[src/rtl/pipelined_cla_adder.sv]
`default_nettype none
// ============================================================================
// Module : pipelined_cla_adder
// Desc   : Pipelined carry-lookahead add/sub, one register stage per GROUP-bit
//          group, valid/ready handshake. Optional macro: CLA_OVERFLOW_EN.
// Rev    : 1.0
// ============================================================================
module pipelined_cla_adder #(
  parameter int WIDTH = 32,
  parameter int GROUP = 8
) (
  input  logic             clk,
  input  logic             rst_n,
  input  logic             in_valid,
  output logic             in_ready,
  input  logic [WIDTH-1:0] a,
  input  logic [WIDTH-1:0] b,
  input  logic             cin,
  input  logic             sub,
  output logic             out_valid,
  input  logic             out_ready,
  output logic [WIDTH-1:0] sum,
  output logic             carry,
  output logic             overflow
);

  localparam int NGRP = WIDTH / GROUP;

  // Two-level lookahead: every carry is an OR of generate terms gated by the
  // propagate run above them, with no ripple dependency between carries.
  function automatic logic [GROUP:0] f_lookahead(input logic [GROUP-1:0] p,
                                                 input logic [GROUP-1:0] g,
                                                 input logic             ci);
    logic [GROUP:0] c;
    logic           term;
    c    = '0;
    c[0] = ci;
    for (int i = 0; i < GROUP; i++) begin
      term = ci;
      for (int m = 0; m <= i; m++) term = term & p[m];
      c[i+1] = term;
      for (int j = 0; j <= i; j++) begin
        term = g[j];
        for (int m = j + 1; m <= i; m++) term = term & p[m];
        c[i+1] = c[i+1] | term;
      end
    end
    return c;
  endfunction

  logic             w_adv;
  logic [WIDTH-1:0] w_b_eff;
  logic [WIDTH-1:0] w_p0;
  logic [WIDTH-1:0] w_g0;
  logic             w_c0;

  assign w_adv    = !out_valid || out_ready;
  assign in_ready = w_adv;
  assign w_b_eff  = sub ? ~b : b;
  assign w_c0     = sub | cin;
  assign w_p0     = a ^ w_b_eff;
  assign w_g0     = a & w_b_eff;

  // r_x carries finished sum bits below the current group and propagate bits
  // from the current group upward; r_g holds generate bits of pending groups.
  for (genvar k = 0; k < NGRP; k++) begin : g_stage
    localparam int LO = k * GROUP;
    localparam int HI = LO + GROUP - 1;

    logic [WIDTH-1:0] w_xi;
    logic [WIDTH-1:0] w_xo;
    logic [WIDTH-1:LO] w_gi;
    logic             w_ci;
    logic             w_vi;
    logic [GROUP:0]   w_cg;
    logic [WIDTH-1:0] r_x;
    logic             r_c;
    logic             r_v;

    if (k == 0) begin : g_first
      assign w_xi = w_p0;
      assign w_gi = w_g0;
      assign w_ci = w_c0;
      assign w_vi = in_valid;
    end else begin : g_next
      assign w_xi = g_stage[k-1].r_x;
      assign w_gi = g_stage[k-1].g_pend.r_g;
      assign w_ci = g_stage[k-1].r_c;
      assign w_vi = g_stage[k-1].r_v;
    end

    assign w_cg = f_lookahead(w_xi[HI:LO], w_gi[HI:LO], w_ci);

    always_comb begin
      w_xo        = w_xi;
      w_xo[HI:LO] = w_xi[HI:LO] ^ w_cg[GROUP-1:0];
    end

    always_ff @(posedge clk or negedge rst_n) begin
      if (!rst_n) begin
        r_x <= '0;
        r_c <= 1'b0;
        r_v <= 1'b0;
      end else if (w_adv) begin
        r_x <= w_xo;
        r_c <= w_cg[GROUP];
        r_v <= w_vi;
      end
    end

    if (k == NGRP - 1) begin : g_last
      assign sum       = r_x;
      assign carry     = r_c;
      assign out_valid = r_v;
`ifdef CLA_OVERFLOW_EN
      logic r_ovf;
      always_ff @(posedge clk or negedge rst_n) begin
        if (!rst_n)     r_ovf <= 1'b0;
        else if (w_adv) r_ovf <= w_cg[GROUP] ^ w_cg[GROUP-1];
      end
      assign overflow = r_ovf;
`else
      assign overflow = 1'b0;
`endif
    end else begin : g_pend
      logic [WIDTH-1:LO+GROUP] r_g;
      always_ff @(posedge clk or negedge rst_n) begin
        if (!rst_n)     r_g <= '0;
        else if (w_adv) r_g <= w_gi[WIDTH-1:LO+GROUP];
      end
    end
  end

endmodule
`default_nettype wire
[config.mk]
export PLATFORM = ihp-sg13g2
export DESIGN_NAME = pipelined_cla_adder
export DESIGN_NICKNAME = d
export VERILOG_FILES = /design/src/rtl/pipelined_cla_adder.sv
export SDC_FILE = /design/constraint.sdc
export NUM_CORES = 1
export LEC_CHECK = 0
export CORE_MARGIN = 17
export CORE_UTILIZATION = 45
export CTS_CLUSTER_DIAMETER = 60
export CTS_CLUSTER_SIZE = 8
export DETAILED_ROUTE_END_ITERATION = 6
export DONT_BUFFER_PORTS = 1
export PLACE_DENSITY = 0.73
export SLEW_MARGIN = 20
export SYNTH_ARGS = -nofsm -noshare
export SYNTH_HDL_FRONTEND = slang
export SYNTH_SLANG_ARGS = --single-unit
[constraint.sdc]
create_clock -name clk -period 2.7 [get_ports clk]
set_input_delay 0.405 -clock clk [delete_from_list [all_inputs] [get_ports clk]]
set_output_delay 0.405 -clock clk [all_outputs]
set_load 0.01 [all_outputs]
Word-level counts from Yosys, hierarchy flattened
Index checks and enable logic that the tools add are counted.

cells by class
  reductions and logical operators = 2
  muxes and demuxes = 1
  bitwise logic cells = 296

operator list
  kind                number
  $or A1 B1 Y1        145
  $and A1 B1 Y1       144
  $and A32 B32 Y32    1
  $mux W32            1
  $not A32 Y32        1
  $xor A32 B32 Y32    1
  $xor A8 B8 Y8       4
  $logic_not A1 Y1    1
  $logic_or A1 B1 Y1  1

storage, ports and cells
  flip-flop bits (word level) = 184
  word-level logic and storage cells = 314
  input port bits = 70
  output and inout bits = 36

Depth between registers and ports, before layout
Gate-level depths: netlist of run 1.

  word-level depth = 19
  mapped depth = 8

Worst setup path before layout of run 1
No wires, ideal clock.

  kind = input-to-reg
  start point = in b[3]
  end point = reg g_stage[0].r_x[7]
  path slack = 1380 ps
  data required time = 2577 ps
  library setup time = 123 ps
  cell stages on the path = 8
  data arrival time = 1197 ps
  cells stage by stage = buf_8 nor2b_1 o21ai_1 a21o_1 a221oi_1 a22oi_1 xnor2_1 a21oi_1

on the way
  longest elaborated chain between the ends = 15
  elaborated cells on any way between the ends = 31

ends and longest elaborated chain
  element                                                line    RTL
  start: declaration                                     17      input logic [WIDTH-1:0] b,
  $not A32 Y32                                           59      assign w_b_eff = sub ? ~b : b;
  $mux W32 *                                             59
  $xor A32 B32 Y32                                       61      assign w_p0 = a ^ w_b_eff;
  $and A1 B1 Y1, on equally long branches (4 in series)  40, 44
  $or A1 B1 Y1 (3 in series)                             45      c[i+1] = c[i+1] | term;
  $or A1 B1 Y1 * (4 in series)                           45
  $xor A8 B8 Y8 *                                        96      w_xo[HI:LO] = w_xi[HI:LO] ^ w_cg[GROUP-1:0];
  end signal: assignment                                 105     r_x <= w_xo;
  end: declaration                                       76      logic [WIDTH-1:0] r_x;

Mark *: on every way between the ends. The rest lies on a longest branch, timed or not.
A chain may end at the register's enable or synchronous reset.

Final worst setup path of run 1
  start point = reg g_stage[3].r_v, in the netlist out_valid
  end point = reg g_stage[1].g_pend.r_g[22] (netlist name)

on the way
  longest elaborated chain between the ends = 2

ends and longest elaborated chain
  element                   line  RTL
  start: declaration        78    logic r_v;
  start signal: assignment  107   r_v <= w_vi;
  $logic_not A1 Y1          57    assign w_adv = !out_valid || out_ready;
  $logic_or A1 B1 Y1        57
  end signal: assignment    129   else if (w_adv) r_g <= w_gi[WIDTH-1:LO+GROUP];
  end: declaration          126   logic [WIDTH-1:LO+GROUP] r_g;

No other way between the ends.

==> results of run 1 <==
-- final cells by class --
type,count,area [um^2],area share [%]
Inverter,50,272,1.60
Clock inverter,8,43.5,0.256
Sequential cell,184,9010,53.0
Multi-Input combinational cell,502,5750,33.8
Tie cell,1,7.26,0.0427
Clock buffer,49,1500,8.85
Timing Repair Buffer,53,403,2.37
-- worst min path at each step --
stage / end / slack [ns] / cells past startpoint
detailed placement: out_valid / 0.27 / 1
finish: g_stage[0].g_pend.r_g[20] / 0.13 / 2
floorplan: g_stage[2].r_x[16] / 0.26 / 2
global route: g_stage[0].g_pend.r_g[20] / 0.09 / 2
global placement: g_stage[2].r_x[16] / 0.27 / 2
CTS: g_stage[0].g_pend.r_g[9] / 0.10 / 2
-- cells by family after synthesis --
kind of cell,after synthesis
DFF,184
xor gates and xnor gates,86
and+or+nand+nor,173
muxes,78
AOI/OAI and AO/OA,165
buffers and inverters,102
other,1
-- state kept, by name, summed over array words and instances, names as in the netlist --
register,flops
g_stage.r_c,3
g_stage.r_x,96
out_valid,1
sum,32
carry,1
g_stage.g_pend.r_g,48
g_stage.r_v,3
-- critical path, cell delays in order, from the launching register on --
cell      delay (ns)
dfrbpq_1        0.20
nor2b_1         0.15
buf_1           0.20
buf_1           0.16
buf_1           0.19
buf_1           0.19
buf_1           0.20
nand2_1         0.09
o21ai_1         0.05
-- metrics by stage --
stage                     instances  total power, mW
after floorplan                 789             7.05
after global placement          790             7.41
after detailed placement        790             7.48
after CTS                       847             10.1
after global routing            847             10.5
final                           847             10.0
-- power by group through the flow --
stage / Sequential, mW / Clock (mW) / Combinational, mW
after global placement: 5.85 / 0 / 1.56
after global routing: 5.93 / 2.75 / 1.80
after CTS: 5.84 / 2.64 / 1.62
after floorplan: 5.63 / 0 / 1.41
after detailed placement: 5.87 / 0 / 1.61
final: 5.81 / 2.60 / 1.61
-- routing by layer --
metal	up-vias	wire, um
Metal4	2	169
Metal1	2926	-
Metal3	51	10500
Metal5	-	4
Metal2	2466	12600
-- cells in the mapped netlist --
master      n
or4_1       3
a22oi_1     7
nand2b_1    8
or2_1       2
and4_1      2
nand4_1     7
nand2_1    34
nor3_1     14
a21oi_2    11
mux2_1     78
buf_2      10
nor2_1     54
a21oi_1    61
and2_1      6
a221oi_1    9
xnor2_1    52
tielo       1
dfrbpq_1  184
inv_1      50
buf_1      33
nand3_1    31
buf_8       5
o21ai_1    73
or3_1       2
buf_4       4
a21o_1      4
nor2b_1    10
xor2_1     34
==> impl_metrics.py, run 1 <==
metrics = {
    "logic_synthesis": {
        "seq_area_frac_synth_pct": 58.0,
        "synth_cell_types": 28,
        "synthMuxAreaShare_pct": 9.10,
        "synth_nets": 859,
        "synth_comb_area_leader": "compound AO/OA/AOI/OAI gates",
        "synth-simple-area-share_pct": 9.37,
        "ys_seq_elements": 184,
        "yosys_warnings": 1,
        "synth_top_cell_area_share_pct": 58.0,
        "netlist_instances": 789,
        "syn-cell-area_mm2": 0.0156,
        "synth_compound_area_share_pct": 10.5,
        "yosysTopAreaCell": "dfrbpq_1",
        "avgSynthCellArea_um2": 19.7,
        "synth_xor_area_share_pct": 8.03,
        "synth_area_leaders": "dfrbpq_1, mux2_1, xnor2_1",
    },
    "clocking": {
        "clk_latency_ns": 0.37,
        "clockBufferDepth": 3,
        "cts_setup_buffers": 0,
        "cts_max_level": 5,
        "cts_buffers": 49,
        "cts.clk_slew.worst_paths_ns": 0.03,
        "root_buffer": "buf_8",
        "cts_hold_buf": 0,
        "cts.sinks": 184,
        "cts_tree": "done",
        "cts_resized": 0,
    },
    "place": {
        "port_buffers": 0,
        "pre_cts_slack_ns": 0.957,
        "finalWeightedCongestion": 0.495,
        "placed_area_mm2": 0.0154,
        "place_hpwl_um": 16400,
    },
    "die": {
        "nWellTaps": 0,
        "rows": 48,
        "coreArea_mm2": 0.0336,
        "initial_core_util_pct": 46.3,
        "ios": 106,
        "chipHeight_um": 220,
        "die_area_mm2": 0.0484,
        "dieWidth_um": 220,
    },
    "final_layout": {
        "nets": 911,
        "final_common_cell": "dfrbpq_1",
        "final_cell_mix": "dfrbpq_1, mux2_1, o21ai_1",
        "nFillCells": 1837,
        "post-route-util_pct": 50.6,
        "drive_above_1_share_pct": 7.56,
        "antenna_cells": 0,
        "area_delta_synth_final_pct": 9.29,
        "finalInstanceArea_mm2": 0.0170,
    },
    "setup_path": {
        "r2r_start": "out_valid",
        "path_class": "reg2reg",
        "rr_endpoint": "g_stage[1].g_pend.r_g[22]",
        "worstRegToRegCells": 8,
        "critPathMaxFanout": 8,
        "cp-startpoint": "out_valid",
        "end_kind": "flop",
        "worstPathArrival_ns": 1.80,
        "setup.worst_path.start_class": "flop",
        "critPathCapture": "g_stage[1].g_pend.r_g[22]",
        "required_ns": 2.94,
        "reg2reg_slack_ns": 1.13,
    },
    "global_routing": {
        "globalRoutemetal2Util_pct": 15.9,
        "grt_busiest_layer": "Metal2",
        "metal3_usage_pct": 10.6,
        "grt_pass1_vias": 5751,
        "antenna_found_initial": 0,
        "grtUsagemetal4_pct": 0.0182,
        "grt_max_degree": 185,
        "grt_overflow_total": 0,
        "grt_pass1_wl_um": 36600,
        "track_usage_pct": 6.49,
    },
    "sta": {
        "rsz0062_at_grt": "false",
        "hold_viol": 0,
        "drv_slew": 0,
        "whs_ns": 0.130,
        "slew_headroom_pct": 89.4,
        "setup_viol": 0,
        "drv_fanout": 1,
        "finalWorstSetupSlack_ns": 1.13,
        "fin_worst_skew_ns": 0.00596,
        "tightestPinTransition_ns": 0.267,
        "fmax_ghz": 0.639,
        "tns_ns": 0,
        "min_period_ns": 1.57,
        "fin_crit_sh_pct": 58.0,
    },
    "power_and_ir_drop": {
        "power_density_mw_per_mm2": 589,
        "internal-power_mw": 7.91,
        "p_sw_mw": 2.10,
        "p_leak_nw": 1150,
        "power.share.clock_pct": 26.0,
        "p_sw_share_pct": 21.0,
        "irDropWorstVdd_v": 0.00493,
        "power_frac_seq_pct": 58.0,
        "comb_power_share_pct": 16.0,
    },
    "min_path": {
        "hp-class": "in2reg",
        "min_from": "a[20]",
    },
    "run": {
        "maxCapViolCount": 0,
    },
    "routing": {
        "via_per_inst": 6.43,
        "drc_errors": 0,
        "first_pass_iters": 4,
        "wl_um": 23200,
        "post_drt_wl_per_cell_um": 27.4,
        "drt_iter0_markers": 231,
        "vias": 5445,
        "ant_nets": 0,
    },
    "run_status": {
        "status": "complete, but fails checks",
        "violations": "max-fanout violations",
    },
}
(Power assumes the default switching activity.)
==> inputs of run 2 (changes only) <==
Clock period 2.7 ns to 1.5 ns, I/O delays scaled along.
==> run 2 against run 1 <==
Net effect: the run ends with negative hold slack, max-fanout violations unresolved; utilization is 1.5 points higher; count of clock-buffer cells in the layout unchanged; hold slack got worse by 0.15 ns; non-clock buffer count rose by 33; critical path depth fell by 1; first-iteration DRC count rose by 34%; largest cell class unchanged; largest power group unchanged.
==> impl_metrics.py, run 2 (synthesized netlist as in run 1, its figures left out) <==
metrics = {
    "power_and_ir_drop": {
        "power_frac_seq_pct": 57.6,
        "p_sw_mw": 3.80,
        "irDropWorstVdd_v": 0.0204,
        "comb_power_share_pct": 16.6,
        "p_leak_nw": 1140,
        "power_density_mw_per_mm2": 1040,
        "power.share.clock_pct": 25.9,
        "internal-power_mw": 14.3,
        "fin_total_pwr_mw": 18.1,
        "p_sw_share_pct": 21.0,
    },
    "sta": {
        "rsz0062_at_grt": "false",
        "drv_fanout": 1,
        "drv_slew": 0,
        "tns_ns": 0,
        "fin_worst_skew_ns": 0.00425,
        "whs_ns": -0.0245,
        "slew_headroom_pct": 88.1,
        "fmax_ghz": 0.743,
        "hold_viol": 23,
        "min_period_ns": 1.35,
        "finalWorstSetupSlack_ns": 0.154,
        "tightestPinTransition_ns": 0.298,
        "fin_crit_sh_pct": 89.7,
        "setup_viol": 0,
    },
    "place": {
        "dp_cells": 796,
        "port_buffers": 0,
        "place_hpwl_um": 16300,
        "finalWeightedCongestion": 0.499,
        "placed_area_mm2": 0.0155,
        "pre_cts_slack_ns": 0.180,
    },
    "global_routing": {
        "grt_pass1_vias": 5754,
        "track_usage_pct": 6.63,
        "grt_max_degree": 185,
        "grt_overflow_total": 0,
        "antenna_found_initial": 0,
        "grt_pass1_wl_um": 37400,
    },
    "routing": {
        "post_drt_wl_per_cell_um": 27.0,
        "vias": 5532,
        "first_pass_iters": 4,
        "drt_iter0_markers": 309,
        "drc_errors": 0,
        "ant_nets": 0,
        "wl_um": 23700,
        "via_per_inst": 6.29,
    },
    "clocking": {
        "cts_buffers": 49,
        "cts.clk_slew.worst_paths_ns": 0.03,
        "clk_latency_ns": 0.37,
        "cts.sinks": 184,
        "clockBufferDepth": 3,
        "cts_max_level": 5,
        "cts_tree": "done",
        "root_buffer": "buf_8",
    },
    "run": {
        "maxCapViolCount": 0,
    },
    "setup_path": {
        "slowest_stage": "o21ai_1",
        "reg2reg_slack_ns": 0.15,
        "path_cells": "a21oi_2 > o21ai_1 > a21oi_2 > o21ai_1 > a21oi_2 > or4_1 > nand3_1",
        "path_class": "reg2reg",
        "required_ns": 1.75,
        "worstPathArrival_ns": 1.60,
        "path_common_cell": "a21oi_2",
        "critPathMaxFanout": 3,
        "end_kind": "flop",
        "worstRegToRegCells": 7,
        "max_stage_delay_ns": 0.28,
        "cp-startpoint": "g_stage[1].r_c",
        "rr_endpoint": "g_stage[2].r_x[23]",
        "setup.worst_path.start_class": "flop",
        "r2r_start": "g_stage[1].r_c",
    },
    "final_layout": {
        "multi_input_area_mm2": 0.00576,
        "nets": 944,
        "largest_reg_flops": 96,
        "final_cell_mix": "dfrbpq_1, mux2_1, o21ai_1",
        "finalInstanceArea_mm2": 0.0175,
        "final_common_cell": "dfrbpq_1",
        "post-route-util_pct": 52.1,
        "drive_above_1_share_pct": 8.07,
        "area_delta_synth_final_pct": 12.6,
        "antenna_cells": 0,
        "fin_cells": 880,
        "nFillCells": 1783,
        "seqCellArea_mm2": 0.00901,
        "top_register": "g_stage.r_x",
    },
    "die": {
        "chipHeight_um": 220,
        "die_area_mm2": 0.0484,
        "nWellTaps": 0,
        "initial_core_util_pct": 46.3,
        "dieWidth_um": 220,
        "rows": 48,
        "ios": 106,
        "coreArea_mm2": 0.0336,
    },
    "min_path": {
        "hp-class": "in2async",
    },
    "run_status": {
        "violations": "negative hold slack, max-fanout violations",
        "status": "complete, but fails checks",
    },
}
run 2: cell count changes in the layout (fill, tap and decap cells not counted):
cell	change
nor2b_1	-1
nor2b_2	+1
buf_8	+1
dlygate4sd3_1	+26
buf_4	+2
buf_1	+1
buf_2	+3
run 2: critical path, delay by kind of cell, from the launching register on:
family,cells,cell delay (ns)
AND/OR/NAND/NOR,2,0.22
flip-flops,1,0.21
AO/OA/AOI/OAI,5,0.81
run 2: area by class of cell:
type | instances | share of cell area (%)
clock buffers | 49 | 8.59
repair buffers | 86 | 5.22
multi-input cells | 502 | 32.9
inverters | 50 | 1.55
clock inverters | 8 | 0.249
tie cells | 1 | 0.0414
flip-flops and latches | 184 | 51.5
run 2: how the worst max path moves through the flow:
| stage | end | slack (ns) |
|---|---|---|
| 2_1_floorplan | g_stage[0].r_x[7] | 0.36 |
| 3_3_place_gp | g_stage[2].r_x[23] | 0.23 |
| 3_5_place_dp | g_stage[2].r_x[23] | 0.18 |
| 4_1_cts | in_ready | 0.02 |
| 5_1_grt | in_ready | 0.03 |
| 6_report | g_stage[2].r_x[23] | 0.15 |
run 2: power by group through the flow:
stage / sequential (mW) / clock [mW] / combinational (mW)
after global routing: 10.7 / 4.96 / 3.37
final: 10.4 / 4.69 / 3.00
after CTS: 10.5 / 4.75 / 3.01
after global placement: 10.5 / 0 / 2.85
after floorplan: 10.1 / 0 / 2.54
after detailed placement: 10.6 / 0 / 2.93
run 2: what timing repair did:
item,CTS,global route
pin swaps,0,0
endpoints found under the setup margin,1,1
hold buffers,25,1
resized for setup,3,1
setup buffers,0,1
cloned,0,0
endpoints found under the hold margin,40,1
run 2: per-layer routing:
metal	part of all wire, %	track usage, %	routed length (um)
Metal4	1.7	0	415
Metal3	44	10.7	10400
Metal2	54	16.5	12900
Metal5	0	0	0
